$ cat config.mk
export PLATFORM = asap7
export DESIGN_NAME = hex_arbiter
export DESIGN_NICKNAME = d
export VERILOG_FILES = /design/src/rtl/hex_arbiter.sv
export SDC_FILE = /design/constraint.sdc
export NUM_CORES = 1
export LEC_CHECK = 0
export ABC_AREA = 1
export BUFFER_PORTS_ARGS = -buffer_cell BUFx4_ASAP7_75t_R
export CORE_AREA = 1 1 13.5 12.5
export CORNER = WC
export CTS_CLUSTER_DIAMETER = 50
export DETAILED_ROUTE_END_ITERATION = 16
export DIE_AREA = 0 0 14.5 13.5
export PLACE_DENSITY = 0.93
export SETUP_SLACK_MARGIN = 50.0
export SLEW_MARGIN = 20
export SYNTH_ARGS = -nofsm -noshare
export SYNTH_HDL_FRONTEND = slang
export SYNTH_SLANG_ARGS = --single-unit
$ cat constraint.sdc
# times in ps, capacitances in fF
create_clock -name clk -period 1490 [get_ports clk]
set_input_delay 74.5 -clock clk [delete_from_list [all_inputs] [get_ports clk]]
set_output_delay 74.5 -clock clk [all_outputs]
set_load 10 [all_outputs]
$ cat src/rtl/hex_arbiter.sv
// Two-requester round-robin arbiter that owns a 4-digit seven-segment display.
// Ports: clk, rst (async high), req[1:0], data0/data1 -> grant, done, busy, HEX0..HEX3.
module hex_arbiter #(
  parameter int unsigned TICK_DIV   = 50000000,
  parameter int unsigned HOLD_TICKS = 2
) (
  input  logic        clk,
  input  logic        rst,
  input  logic [1:0]  req,
  input  logic [15:0] data0,
  input  logic [15:0] data1,
  output logic [1:0]  grant,
  output logic        done,
  output logic        busy,
  output logic [6:0]  HEX0,
  output logic [6:0]  HEX1,
  output logic [6:0]  HEX2,
  output logic [6:0]  HEX3
);

  localparam logic [31:0] TICK_LAST = 32'(TICK_DIV - 1);
  localparam logic [7:0]  HOLD_LAST = 8'(HOLD_TICKS - 1);

  typedef enum logic {IDLE, HOLD} state_t;

  state_t           state_q, state_d;
  logic [1:0]       grant_q, grant_d;
  logic             done_q, done_d;
  logic [31:0]      presc_q, presc_d;
  logic [7:0]       hold_q, hold_d;
  logic [15:0]      data_q, data_d;
  logic             last_q, last_d;
  logic [3:0][6:0]  hex_q, hex_d;
  logic             win;
  logic             tick_end;

  function automatic logic [6:0] seg(input logic [3:0] n);
    logic [6:0] s;
    unique case (n)
      4'h0: s = 7'h40;
      4'h1: s = 7'h79;
      4'h2: s = 7'h24;
      4'h3: s = 7'h30;
      4'h4: s = 7'h19;
      4'h5: s = 7'h12;
      4'h6: s = 7'h02;
      4'h7: s = 7'h78;
      4'h8: s = 7'h00;
      4'h9: s = 7'h10;
      4'hA: s = 7'h08;
      4'hB: s = 7'h03;
      4'hC: s = 7'h46;
      4'hD: s = 7'h21;
      4'hE: s = 7'h06;
      default: s = 7'h0E;
    endcase
    return s;
  endfunction

  always_ff @(posedge clk or posedge rst) begin
    if (rst) begin
      state_q <= IDLE;
      grant_q <= 2'b00;
      done_q  <= 1'b0;
      presc_q <= '0;
      hold_q  <= '0;
      data_q  <= '0;
      last_q  <= 1'b1;
      hex_q   <= {4{7'h7F}};
    end else begin
      state_q <= state_d;
      grant_q <= grant_d;
      done_q  <= done_d;
      presc_q <= presc_d;
      hold_q  <= hold_d;
      data_q  <= data_d;
      last_q  <= last_d;
      hex_q   <= hex_d;
    end
  end

  always_comb begin
    state_d  = state_q;
    grant_d  = grant_q;
    done_d   = 1'b0;
    presc_d  = presc_q;
    hold_d   = hold_q;
    data_d   = data_q;
    last_d   = last_q;
    hex_d    = hex_q;
    win      = 1'b0;
    tick_end = (presc_q == TICK_LAST);
    unique case (state_q)
      IDLE: begin
        if (|req) begin
          // On a tie the requester that did not win last time goes first.
          win     = (req == 2'b11) ? ~last_q : req[1];
          data_d  = win ? data1 : data0;
          for (int k = 0; k < 4; k++)
            hex_d[k] = seg(data_d[4*k +: 4]);
          grant_d = win ? 2'b10 : 2'b01;
          last_d  = win;
          presc_d = '0;
          hold_d  = '0;
          state_d = HOLD;
        end
      end
      HOLD: begin
        // Release when the hold time is spent or the owner lets go.
        if ((tick_end && hold_q == HOLD_LAST) || ~|(req & grant_q)) begin
          grant_d = 2'b00;
          done_d  = 1'b1;
          state_d = IDLE;
        end else if (tick_end) begin
          presc_d = '0;
          hold_d  = hold_q + 8'd1;
        end else begin
          presc_d = presc_q + 32'd1;
        end
      end
      default: state_d = IDLE;
    endcase
  end

  assign grant = grant_q;
  assign done  = done_q;
  assign busy  = (state_q == HOLD);
  assign HEX0  = hex_q[0];
  assign HEX1  = hex_q[1];
  assign HEX2  = hex_q[2];
  assign HEX3  = hex_q[3];

endmodule

==> results of run 1 <==
## sequential cells by signal, summed over array words and instances, names as in the netlist
name,count
presc_q,32
HEX2,7
hold_q,8
done,1
busy,1
HEX0,7
HEX1,7
HEX3,7
last_q,1
grant,2
## synth_stat cells (7+ instances only)
master and instances:
AND2x2_ASAP7_75t_R 42, OA21x2_ASAP7_75t_R 11, NAND3x1_ASAP7_75t_R 18, AND3x1_ASAP7_75t_R 14, XOR2x2_ASAP7_75t_R 9, AOI21x1_ASAP7_75t_R 45, BUFx3_ASAP7_75t_R 13, AO21x1_ASAP7_75t_R 27
OR3x1_ASAP7_75t_R 12, DFFASRHQNx1_ASAP7_75t_R 73, INVx2_ASAP7_75t_R 7, NOR2x2_ASAP7_75t_R 9, NOR2x1_ASAP7_75t_R 102, INVx1_ASAP7_75t_R 109, NAND2x1_ASAP7_75t_R 113, OAI21x1_ASAP7_75t_R 66
OAI22x1_ASAP7_75t_R 15, BUFx2_ASAP7_75t_R 8, NAND2x2_ASAP7_75t_R 9, NOR3x1_ASAP7_75t_R 7, AND4x1_ASAP7_75t_R 7
## final timing paths
path	start	to	slack, ps	cells past startpoint
worst max register to register	last_q	HEX3[1]	856	10
worst min-delay path	rst	grant[0]	28	2
max in group asynchronous	rst	HEX3[0]	1209	3
worst max-delay path	last_q	HEX3[1]	856	10
min in group clk	data1[11]	HEX2[6]	74	5
worst min register to register	HEX0[2]	HEX0[2]	82	1
## per-layer routing
layer / GRT usage, % / vias up / share of wire (%)
M1: - / 2509 / -
M2: 22.87 / 3478 / 36
M3: 21.62 / 383 / 50
M4: 5.072 / 31 / 12
M5: 2.038 / 0 / 1.5
M6: 0 / 0 / 0
M7: 0 / - / 0
## worst max-delay path: cells and delay by family (launching register included)
kind                   cells  cell delay (ps)
AO/OA/AOI/OAI              3              183
AND/OR/NAND/NOR            4              142
buffers and inverters      3              185
flip-flops                 1               92
## layout by cell type (no fill, tap or decap), types with 7 or more instances in the layout
cell type,synthesis,final
AND2x2_ASAP7_75t_R,42,42
AND3x1_ASAP7_75t_R,14,14
AND4x1_ASAP7_75t_R,7,7
AO21x1_ASAP7_75t_R,27,25
AOI21x1_ASAP7_75t_R,45,45
BUFx4_ASAP7_75t_R,0,76
DFFASRHQNx1_ASAP7_75t_R,73,73
INVx1_ASAP7_75t_R,109,108
INVx2_ASAP7_75t_R,7,7
NAND2x1_ASAP7_75t_R,113,113
NAND2x2_ASAP7_75t_R,9,9
NAND3x1_ASAP7_75t_R,18,18
NOR2x1_ASAP7_75t_R,102,102
NOR2x2_ASAP7_75t_R,9,9
NOR3x1_ASAP7_75t_R,7,7
OA21x2_ASAP7_75t_R,11,11
OAI21x1_ASAP7_75t_R,66,66
OAI22x1_ASAP7_75t_R,15,15
OR3x1_ASAP7_75t_R,12,12
TIEHIx1_ASAP7_75t_R,1,73
XOR2x2_ASAP7_75t_R,9,9
## power groups by stage
| stage | clock (mW) | combinational [mW] | sequential (mW) |
|---|---|---|---|
| after floorplan | 0 | 0.135 | 0.0584 |
| final | 0.0362 | 0.156 | 0.0587 |
| after global routing | 0.0382 | 0.162 | 0.0594 |
| after global placement | 0 | 0.154 | 0.0594 |
| after CTS | 0.0364 | 0.156 | 0.0587 |
| after detailed placement | 0 | 0.156 | 0.0596 |
## area by class of cell
type | instances | area (µm²)
multi-input cells | 518 | 53.61
flip-flops and latches | 73 | 27.67
repair buffers | 74 | 7.363
fillers | 713 | 39.66
clock inverters | 2 | 0.1604
tie cells | 73 | 3.193
clock buffers | 14 | 1.910
well taps | 84 | 2.449
inverters | 119 | 5.438
## kinds of logic after synthesis
kind of cell	Yosys count	synth area share [%]
AO/OA/AOI/OAI	168	21.34
XOR/XNOR	11	1.962
buffers and inverters	148	9.598
flip-flops	73	30.77
other	1	0.04864
AND/OR/NAND/NOR	339	36.28
==> out/metrics.csv, run 1 <==
stage;metric;value;unit
run_status;outcome;complete, no violations;
timing;final critical delay including setup and external delays;633.8;ps
critical_path;required arrival time at the worst endpoint;1556;ps
critical_path;kind of launch point of the worst setup path;flip-flop;
critical_path;endpoint kind of the worst setup timing path;flip-flop;
min_path;type of the tightest min-delay check;in -> async;
yosys;Distinct cells, synth;29;
critical_path;critical-path cell list;INVx1 > AO21x2 > BUFx2 > NOR2x1 > AOI21x1 > INVx2 > NAND2x1 > AND3x1 > NOR2x1 > AOI21x1;
power_and_ir_drop;Max VDD drop;1.057;mV
critical_path;critical path peak fanout;19;
detailed_routing;post-DR wirelength/cell;1.690;µm
critical_path;startpoint-to-endpoint class of the critical path;reg -> reg;
timing;hold slack;27.97;ps
cells_and_area;post-route standard cell area excluding fillers;101.8;µm²
critical_path;stage delay of the slowest cell on the critical path;113;ps
floorplanning;die span in x;14.50;µm
yosys;Ys Warns;1;
grt;grt total ovfl;0;
yosys;dominant cells by area after synthesis;DFFASRHQNx1_ASAP7_75t_R, NAND2x1_ASAP7_75t_R, NOR2x1_ASAP7_75t_R;
power_and_ir_drop;Pwr Total;0.2505;mW
cts;setup bufs post-CTS;0;
power_and_ir_drop;combinational share of power;62.1;%
placement;worst slack, placed;847.5;ps
critical_path;Slowest-stage cell, CP;BUFx2_ASAP7_75t_R;
critical_path;WP data arrival;700;ps
grt;All-Layer GR Usage;10.57;%
timing;Finish-stage setup viols;0;
power_and_ir_drop;net load switching power;0.1312;mW
power_and_ir_drop;net switching share of the total power;52.37;%
cts;clock transition at the registers of the reported paths;37;ps
placement;Detail Placement HPWL;1.240;mm
power_and_ir_drop;share of power burned in the clock network;14.4;%
floorplanning;num ports;68;
floorplanning;effective utilization at floorplan;63.57;%
cts;clock tree from TritonCTS;done;
timing;setup repair after global routing missed its margin;false;
cells_and_area;number of nets in the layout;904;
detailed_routing;Avg Vias per Cell;6.689;
cells_and_area;final antenna diode count;0;
yosys;share of the yosys chip area belonging to registers;30.77;%
detailed_routing;number of optimization iterations in the first detailed-route pass;3;
floorplanning;height of the die;13.50;µm
yosys;top cell type by total area after synthesis;DFFASRHQNx1_ASAP7_75t_R;
yosys;Post-synth top flop;DFFASRHQNx1_ASAP7_75t_R;
cts;number of gates given a new drive strength after cts;0;
timing;clk_skew;6.035;ps
yosys;share of synthesized registers carrying an async set or reset;100.0;%
cts;clk buf depth;2;
cells_and_area;synthesis-to-finish area growth;13.20;%
power_and_ir_drop;power density over cell area;2461;nW/µm²
flow_run;max-cap viol count;0;
detailed_routing;post-route DRC violation count;0;
detailed_routing;number of nets still failing antenna checks after routing;0;
detailed_routing;routed length on M4;199;µm
floorplanning;area of the placeable core;141.5;µm²
floorplanning;Die Outline Area;195.8;µm²
detailed_routing;detailed-routed wire length on M3;806;µm
timing;slew of the pin with the lowest slew margin;237.0;ps
power_and_ir_drop;cell internal power dissipation;0.1183;mW
placement;Port-buffer cells;67;
yosys;area of the mapped netlist;89.93;µm²
placement;Placed Cells;941;
grt;largest net degree at the start of global routing;43;
cells_and_area;ratio of cells with drive above 1 in the final layout;21.88;%
floorplanning;Placement Rows;42;
cells_and_area;final core area utilization;71.96;%
power_and_ir_drop;Lkg Pwr;1026;nW
yosys;FF+latch count, synth;73;
yosys;Gate Count Post-Synth;740;
timing;fin crit share;42.54;%
detailed_routing;wire length on M2;586;µm
yosys;area fraction of the dominant cell type after synthesis;30.77;%
placement;Area after DPL;99.73;µm²
cells_and_area;Final Non-Filler Cells;957;
cts;Worst-Skew Late Latency;95;ps
timing;endpoints failing hold;0;
cts;Clock Sink Count;73;
grt;global-route wire length before repair;2.699;mm
placement;final RePlAce weighted congestion;0.5948;
cts;TritonCTS Buffers;9;
detailed_routing;via total after detailed routing;6401;
timing;Worst slew margin;25.94;%
cts;post-cts hold buffer count;0;
cts;number of H-tree levels;3;
detailed_routing;Iter 0 DRT Violations;106;
timing;Final TNS setup;0;ps
timing;Peak Freq;1578;MHz
cts;clock tree root driver cell;BUFx4_ASAP7_75t_R;
detailed_routing;drt total wl;1.617;mm
timing;fin worst setup slack;856.2;ps
grt;vias in the first global route;5959;
timing;pins over their slew limit;0;
power_and_ir_drop;register share of total power;23.4;%
yosys;Mapped Avg Cell Area;0.1215;µm²
Power figures use the tool's default switching activity.
==> run 2: changes to the inputs <==
ABC_AREA = 0   (was 1)
CORE_AREA = 1 1 13.7 12.6   (was 1 1 13.5 12.5)
DIE_AREA = 0 0 14.7 13.6   (was 0 0 14.5 13.5)
PLACE_DENSITY = 0.84   (was 0.93)
clock period = 540 ps   (was 1490 ps; I/O delays follow)
==> run 2 against run 1 <==
  * Synthesized cell count decreased by 19%
  * Total power increased to 3.0 times the previous value
  * Die area is 2.1% higher
  * Clock skew up 0.13 ps
  * Sequential share of layout area is 2.3 points higher
  * Register-to-register slack worse by 820 ps
  * Critical path depth fell by 2
  * Setup slack lost 820 ps
  * Hold slack worse by 17 ps
  * Synthesized area down 15%
  * Clock-buffer cell count fell by 3
  * Sequential power increased to 3.2 times the previous value
  * Critical path type unchanged
  * Critical endpoint is now hold_q[7]
==> out/metrics.csv, run 2 <==
stage;metric;value;unit;change
detailed_routing;routed length on M4;208;µm;+4.5%
yosys;Post-synth top flop;DFFASRHQNx1_ASAP7_75t_R;;
timing;pins over their slew limit;0;;unchanged
detailed_routing;via total after detailed routing;6700;;+4.7%
cells_and_area;biggest registers after layout;presc_q (32), hold_q (8);;
cells_and_area;ratio of cells with drive above 1 in the final layout;34.96;%;+13 points
detailed_routing;Avg Vias per Cell;7.746;;+16%
yosys;Gate Count Post-Synth;600;;-19%
yosys;compound-cell area share of the yosys netlist;27.17;%;+5.8 points
power_and_ir_drop;power density over cell area;7888;nW/µm²;+220%
grt;global-route wire length before repair;2.730;mm;+1.1%
flow_run;max-cap viol count;0;;unchanged
cts;clock tree from TritonCTS;done;;
detailed_routing;Top Metal Used;M5;;
timing;Final TNS setup;0;ps;unchanged
yosys;adder-cell share of the synthesized area;0.6853;%;+0.69 points
detailed_routing;post-route DRC violation count;0;;unchanged
cts;number of H-tree levels;3;;unchanged
floorplanning;Die Outline Area;199.9;µm²;+2.1%
cells_and_area;register ranked first by flip-flop count;presc_q;;
power_and_ir_drop;Lkg Pwr;955.7;nW;-6.8%
cells_and_area;final antenna diode count;0;;unchanged
grt;vias in the first global route;5832;;-2.1%
cells_and_area;number of nets in the layout;812;;-10%
placement;Detail Placement HPWL;1.258;mm;+1.4%
timing;setup repair after global routing missed its margin;true;;
floorplanning;effective utilization at floorplan;53.45;%;-10 points
cts;clock transition at the registers of the reported paths;37;ps;about the same
grt;All-Layer GR Usage;10.52;%;-0.044 points
critical_path;startpoint-to-endpoint class of the critical path;reg -> reg;;
critical_path;WP data arrival;569;ps;-130 ps
cts;TritonCTS Buffers;9;;unchanged
floorplanning;die span in x;14.70;µm;+1.4%
power_and_ir_drop;Pwr Total;0.7414;mW;+200%
critical_path;critical path peak fanout;7;;-12
timing;Peak Freq;1992;MHz;+26%
placement;final RePlAce weighted congestion;0.6324;;+6.3%
grt;grt total ovfl;0;;unchanged
cts;clk buf depth;2;;unchanged
yosys;dominant combinational cell family by area after synthesis;simple AND/OR/NAND/NOR gates;;
run_status;outcome;complete, no violations;;
placement;worst slack, placed;15.26;ps;-832.2 ps
yosys;xor-xnor portion of the synthesized cell area;0.8376;%;-1.1 points
cts;Clock Sink Count;73;;unchanged
yosys;share of the yosys chip area belonging to registers;36.13;%;+5.4 points
floorplanning;height of the die;13.60;µm;+0.74%
timing;clk_skew;6.161;ps;+0.1263 ps
yosys;dominant cells by area after synthesis;DFFASRHQNx1_ASAP7_75t_R, AO21x1_ASAP7_75t_R, OR3x1_ASAP7_75t_R;;
critical_path;required arrival time at the worst endpoint;607;ps;-949 ps
timing;Worst slew margin;35.29;%;+9.3 points
floorplanning;num ports;68;;unchanged
floorplanning;Placement Rows;42;;unchanged
yosys;FF+latch count, synth;73;;unchanged
yosys;most common library cells after synthesis;DFFASRHQNx1_ASAP7_75t_R, INVx1_ASAP7_75t_R, AO21x1_ASAP7_75t_R;;
yosys;area share of and/or/nand/nor cells after synthesis;27.26;%;-9.0 points
cells_and_area;max reg flops;32;;unchanged
grt;largest net degree at the start of global routing;45;;+4.7%
yosys;cell with the most instances after synthesis;DFFASRHQNx1_ASAP7_75t_R;;
critical_path;endpoint kind of the worst setup timing path;flip-flop;;
cells_and_area;synthesis-to-finish area growth;22.71;%;
yosys;area fraction of the dominant cell type after synthesis;36.13;%;+5.4 points
detailed_routing;post-DR wirelength/cell;1.986;µm;+18%
floorplanning;area of the placeable core;143.3;µm²;+1.3%
yosys;share of synthesized registers carrying an async set or reset;100.0;%;unchanged
detailed_routing;wire length on M2;590;µm;+0.68%
cells_and_area;most common library cell in the layout ignoring fill and taps;BUFx4_ASAP7_75t_R;;
power_and_ir_drop;Max VDD drop;2.567;mV;+140%
timing;endpoints failing hold;0;;unchanged
yosys;Ys Warns;1;;unchanged
cells_and_area;sequential cell area;27.67;µm²;unchanged
timing;fin worst setup slack;37.99;ps;-818.2 ps
cts;Worst-Skew Late Latency;96;ps;about the same
detailed_routing;number of nets still failing antenna checks after routing;0;;unchanged
yosys;Mapped Avg Cell Area;0.1276;µm²;+5.0%
detailed_routing;drt total wl;1.718;mm;+6.2%
yosys;top cell type by total area after synthesis;DFFASRHQNx1_ASAP7_75t_R;;
timing;final critical delay including setup and external delays;502.0;ps;-131.8 ps
detailed_routing;detailed-routed wire length on M3;859;µm;+6.6%
timing;slew of the pin with the lowest slew margin;207.1;ps;-29.92 ps
min_path;type of the tightest min-delay check;in -> async;;
detailed_routing;Iter 0 DRT Violations;225;;+110%
yosys;Distinct cells, synth;33;;+14%
cells_and_area;commonest non-fill, non-tap cells in the layout;BUFx4_ASAP7_75t_R, DFFASRHQNx1_ASAP7_75t_R, TIEHIx1_ASAP7_75t_R;;
yosys;area of the mapped netlist;76.59;µm²;-15%
placement;Port-buffer cells;67;;unchanged
critical_path;kind of launch point of the worst setup path;flip-flop;;
cts;clock tree root driver cell;BUFx4_ASAP7_75t_R;;
cells_and_area;final core area utilization;65.59;%;-6.4 points
timing;fin crit share;92.97;%;+50 points
cells_and_area;fillers;712;;-0.14%
detailed_routing;number of optimization iterations in the first detailed-route pass;4;;+1
cells_and_area;area taken by multi-input logic gates;43.57;µm²;-19%
timing;Finish-stage setup viols;0;;unchanged
-- run 2: cells by family after synthesis --
logic type      Yosys count
compound gates          187
xor+xnor                  4
fa+ha+maj                 4
other cells               1
simple gates            221
buf+inv                 110
flops                    73
-- run 2: critical path, cell delays in order, from the launching register on --
cell and delay (ps):
DFFASRHQNx1_ASAP7_75t_R 97, BUFx2_ASAP7_75t_R 49, NOR3x1_ASAP7_75t_R 32, AND5x2_ASAP7_75t_R 72
AND4x2_ASAP7_75t_R 59, AO21x2_ASAP7_75t_R 47, BUFx2_ASAP7_75t_R 42, AND4x1_ASAP7_75t_R 46
OR3x1_ASAP7_75t_R 27
-- run 2: final timing paths --
| check | cells after the start | end | slack, ps | start |
|---|---|---|---|---|
| max in group asynchronous | 4 | presc_q[2] | 368 | rst |
| hold / removal | 3 | presc_q[17] | 11 | rst |
| setup / recovery | 8 | hold_q[7] | 38 | presc_q[3] |
| min in group clk | 4 | HEX0[6] | 12 | data0[2] |
| setup reg to reg | 8 | hold_q[7] | 38 | presc_q[3] |
| hold reg to reg | 1 | HEX0[5] | 84 | HEX0[5] |
-- run 2: where the power goes --
| part | switching (mW) | internal (mW) | leakage, nW |
|---|---|---|---|
| Combinational | 0.283 | 0.185 | 769 |
| Clock | 0.0475 | 0.0394 | 30.4 |
| Sequential | 0.0262 | 0.160 | 157 |
| Total | 0.356 | 0.384 | 956 |
-- run 2: metrics by stage --
stage / hold WS (ps) / cell area (µm²) / instances
2_1_floorplan: 52.75 / 80.25 / 672
3_3_place_gp: 81.75 / 89.74 / 827
3_5_place_dp: 83.89 / 89.74 / 827
4_1_cts: 8.860 / 92.41 / 851
5_1_grt: 4.789 / 93.98 / 865
6_report: 10.72 / 93.98 / 865
-- run 2: layer usage --
layer,up-vias,track usage (%)
M5,0,3.257
M1,2450,-
M2,3605,24.01
M4,77,2.775
M3,568,21.37
M6,0,0
M7,-,0
-- run 2: what timing repair did --
action	CTS	global route
hold endpoints to repair	14	0
hold buffers	2	0
setup buffers	6	11
gates cloned	0	1
resized for setup	14	9
endpoints found under the setup margin	30	38
pin swaps	2	6
-- run 2: layout make-up --
| type | instances | area share [%] |
|---|---|---|
| clock buffers | 11 | 1.412 |
| tie cells | 73 | 3.397 |
| clock inverters | 5 | 0.4654 |
| well taps | 84 | 2.606 |
| inverters | 71 | 3.397 |
| flip-flops and latches | 73 | 29.44 |
| repair buffers | 132 | 12.92 |
| multi-input cells | 416 | 46.35 |
==> run 3: changes to the inputs <==
CORE_AREA = 1 1 13.1 12.1   (was 1 1 13.7 12.6)
DIE_AREA = 0 0 14.1 13.1   (was 0 0 14.7 13.6)
PLACE_DENSITY = 0.87   (was 0.84)
clock period = 513 ps   (was 540 ps; I/O delays follow)
==> run 3 against run 2 <==
  * Register-to-register slack got worse by 18 ps
  * Fmax increased by 1.9%
  * Combinational power increased by 8.8%
  * Final area increased by 3.6%
  * Via count increased by 0.93%
  * First-iteration DRC count decreased by 17%
  * Clock-buffer cell count unchanged
  * Flip-flop and latch count unchanged
  * Die area decreased by 7.6%
  * Setup slack got worse by 18 ps
  * Final cell count increased by 3.7%
  * Clock power decreased by 5.2%
==> out/metrics.csv, run 3 (synthesis gave the netlist of run 2 again) <==
stage;metric;value;unit;change
placement;final RePlAce weighted congestion;0.5912;;-6.5%
cells_and_area;commonest non-fill, non-tap cells in the layout;BUFx4_ASAP7_75t_R, DFFASRHQNx1_ASAP7_75t_R, TIEHIx1_ASAP7_75t_R;;
timing;final critical delay including setup and external delays;492.7;ps;-9.295 ps
cts;clk buf depth;2;;unchanged
critical_path;critical-path cell list;OR4x1 > OR4x1 > OR4x1 > OR5x1 > OA211x2 > AO21x2;;
cells_and_area;final core area utilization;74.85;%;+9.3 points
critical_path;critical path peak fanout;4;;-3
critical_path;worst reg2reg setup slack;20;ps;-18 ps
detailed_routing;via total after detailed routing;6762;;+0.93%
timing;clk_skew;7.173;ps;+1.012 ps
timing;hold slack;7.923;ps;-2.794 ps
cells_and_area;sequential cell area;27.67;µm²;unchanged
timing;setup repair after global routing missed its margin;true;;
cells_and_area;biggest registers after layout;presc_q (32), hold_q (8);;
cts;Worst-Skew Late Latency;94;ps;-2 ps
cells_and_area;final antenna diode count;0;;unchanged
cts;TritonCTS Buffers;9;;unchanged
cells_and_area;register ranked first by flip-flop count;presc_q;;
placement;worst slack, placed;10.97;ps;-4.292 ps
power_and_ir_drop;Lkg Pwr;1030;nW;+7.8%
detailed_routing;Avg Vias per Cell;7.538;;-2.7%
timing;pins over their slew limit;0;;unchanged
grt;vias in the first global route;6050;;+3.7%
flow_run;max-cap viol count;0;;unchanged
cells_and_area;area taken by multi-input logic gates;44.31;µm²;+1.7%
critical_path;kind of launch point of the worst setup path;flip-flop;;
cells_and_area;most common library cell in the layout ignoring fill and taps;BUFx4_ASAP7_75t_R;;
grt;grt total ovfl;0;;unchanged
critical_path;required arrival time at the worst endpoint;600;ps;-7 ps
power_and_ir_drop;Pwr Total;0.7858;mW;+6.0%
detailed_routing;number of nets still failing antenna checks after routing;0;;unchanged
cts;clock tree root driver cell;BUFx4_ASAP7_75t_R;;
timing;Finish-stage setup viols;0;;unchanged
critical_path;cell class contributing the biggest share of worst-path delay;simple AND/OR/NAND/NOR gates;;
placement;Detail Placement HPWL;1.278;mm;+1.6%
power_and_ir_drop;combinational share of power;64.8;%;+1.6 points
floorplanning;Die Outline Area;184.7;µm²;-7.6%
timing;slew of the pin with the lowest slew margin;233.4;ps;+26.34 ps
grt;largest net degree at the start of global routing;37;;-18%
detailed_routing;drt total wl;1.794;mm;+4.4%
power_and_ir_drop;share of power burned in the clock network;10.5;%;-1.2 points
critical_path;endpoint kind of the worst setup timing path;flip-flop;;
cells_and_area;max reg flops;32;;unchanged
floorplanning;die span in x;14.10;µm;-4.1%
timing;fin crit share;96.05;%;+3.1 points
timing;endpoints failing hold;0;;unchanged
power_and_ir_drop;power density over cell area;8072;nW/µm²;+2.3%
critical_path;number of buffers and inverters on the critical path;0;;-2
floorplanning;effective utilization at floorplan;58.89;%;+5.4 points
grt;global-route wire length before repair;2.815;mm;+3.1%
timing;Peak Freq;2030;MHz;+1.9%
power_and_ir_drop;Max VDD drop;2.916;mV;+14%
cells_and_area;ratio of cells with drive above 1 in the final layout;38.68;%;+3.7 points
min_path;type of the tightest min-delay check;in -> async;;
timing;Worst slew margin;27.06;%;-8.2 points
power_and_ir_drop;net load switching power;0.3765;mW;+5.6%
detailed_routing;number of optimization iterations in the first detailed-route pass;4;;unchanged
floorplanning;num ports;68;;unchanged
cts;clock transition at the registers of the reported paths;37;ps;about the same
critical_path;Slowest-stage cell, CP;DFFASRHQNx1_ASAP7_75t_R;;
critical_path;number of cell instances on the worst register-to-register path;6;;-2
grt;All-Layer GR Usage;11.77;%;+1.2 points
cells_and_area;synthesis-to-finish area growth;27.11;%;
power_and_ir_drop;cell internal power dissipation;0.4082;mW;+6.3%
floorplanning;height of the die;13.10;µm;-3.7%
critical_path;R2R Path End;presc_q[29];;
cells_and_area;number of nets in the layout;849;;+4.6%
run_status;outcome;complete, no violations;;
critical_path;stage delay of the slowest cell on the critical path;98;ps;about the same
critical_path;startpoint-to-endpoint class of the critical path;reg -> reg;;
cts;clock tree from TritonCTS;done;;
floorplanning;Placement Rows;40;;-4.8%
power_and_ir_drop;net switching share of the total power;47.92;%;-0.16 points
cts;Clock Sink Count;73;;unchanged
critical_path;critical path's most frequent cell;OR4x1_ASAP7_75t_R;;
timing;fin worst setup slack;20.28;ps;-17.70 ps
critical_path;beginning of the worst register-to-register path;presc_q[3];;
floorplanning;area of the placeable core;130.1;µm²;-9.2%
cells_and_area;fillers;607;;-15%
detailed_routing;Iter 0 DRT Violations;187;;-17%
critical_path;WP data arrival;580;ps;+11 ps
cts;number of H-tree levels;3;;unchanged
detailed_routing;post-DR wirelength/cell;2.000;µm;+0.70%
power_and_ir_drop;register share of total power;24.8;%;-0.3 points
detailed_routing;post-route DRC violation count;0;;unchanged
timing;Final TNS setup;0;ps;unchanged
placement;Port-buffer cells;67;;unchanged
## run 3: final cells by class
class / count / share of cell area [%]
timing repair buffer: 165 / 15.53
inverter: 71 / 3.280
multi-input combinational: 420 / 45.51
sequential: 73 / 28.43
tap: 80 / 2.396
clock inverter: 4 / 0.3445
tie: 73 / 3.280
clock buffer: 11 / 1.228
## run 3: power groups by stage
stage | sequential [mW] | clock, mW | combinational (mW)
4_1_cts | 0.194 | 0.0829 | 0.491
3_3_place_gp | 0.198 | 0 | 0.470
3_5_place_dp | 0.198 | 0 | 0.477
6_report | 0.195 | 0.0824 | 0.509
5_1_grt | 0.197 | 0.0873 | 0.525
2_1_floorplan | 0.200 | 0 | 0.381
## run 3: repair_timing
item | 4_1_cts | 5_1_grt
setup buffers | 16 | 17
hold buffers | 2 | 0
endpoints found under the setup margin | 52 | 59
cloned | 0 | 5
endpoints found under the hold margin | 25 | 0
pin swaps | 13 | 21
resized for setup | 25 | 26
## run 3: worst max-delay path by stage
stage | start | endpoint | cells after the start
2_1_floorplan | presc_q[3] | presc_q[29] | 6
3_5_place_dp | presc_q[5] | presc_q[30] | 7
5_1_grt | presc_q[6] | presc_q[31] | 7
3_3_place_gp | presc_q[6] | presc_q[30] | 7
4_1_cts | presc_q[6] | presc_q[21] | 7
6_report | presc_q[3] | presc_q[29] | 6
## run 3: routing by layer
metal / wire [µm] / vias to the layer above / global-route usage [%]
M1: - / 2531 / -
M2: 584 / 3589 / 26.37
M3: 929 / 577 / 24.31
M4: 219 / 65 / 2.823
M5: 60 / 0 / 4.162
M6: 0 / 0 / 0
M7: 0 / - / 0
## run 3: per-stage QoR
step / cells / cell area [µm²]
after floorplan: 672 / 80.32
after global placement: 842 / 91.26
after detailed placement: 842 / 91.26
after CTS: 875 / 94.76
after global routing: 897 / 97.35
final: 897 / 97.35
## run 3: tightest hold or removal path, stage by stage
cell and delay (ps):
BUFx2_ASAP7_75t_R 23, BUFx4_ASAP7_75t_R 38, INVx3_ASAP7_75t_R 64
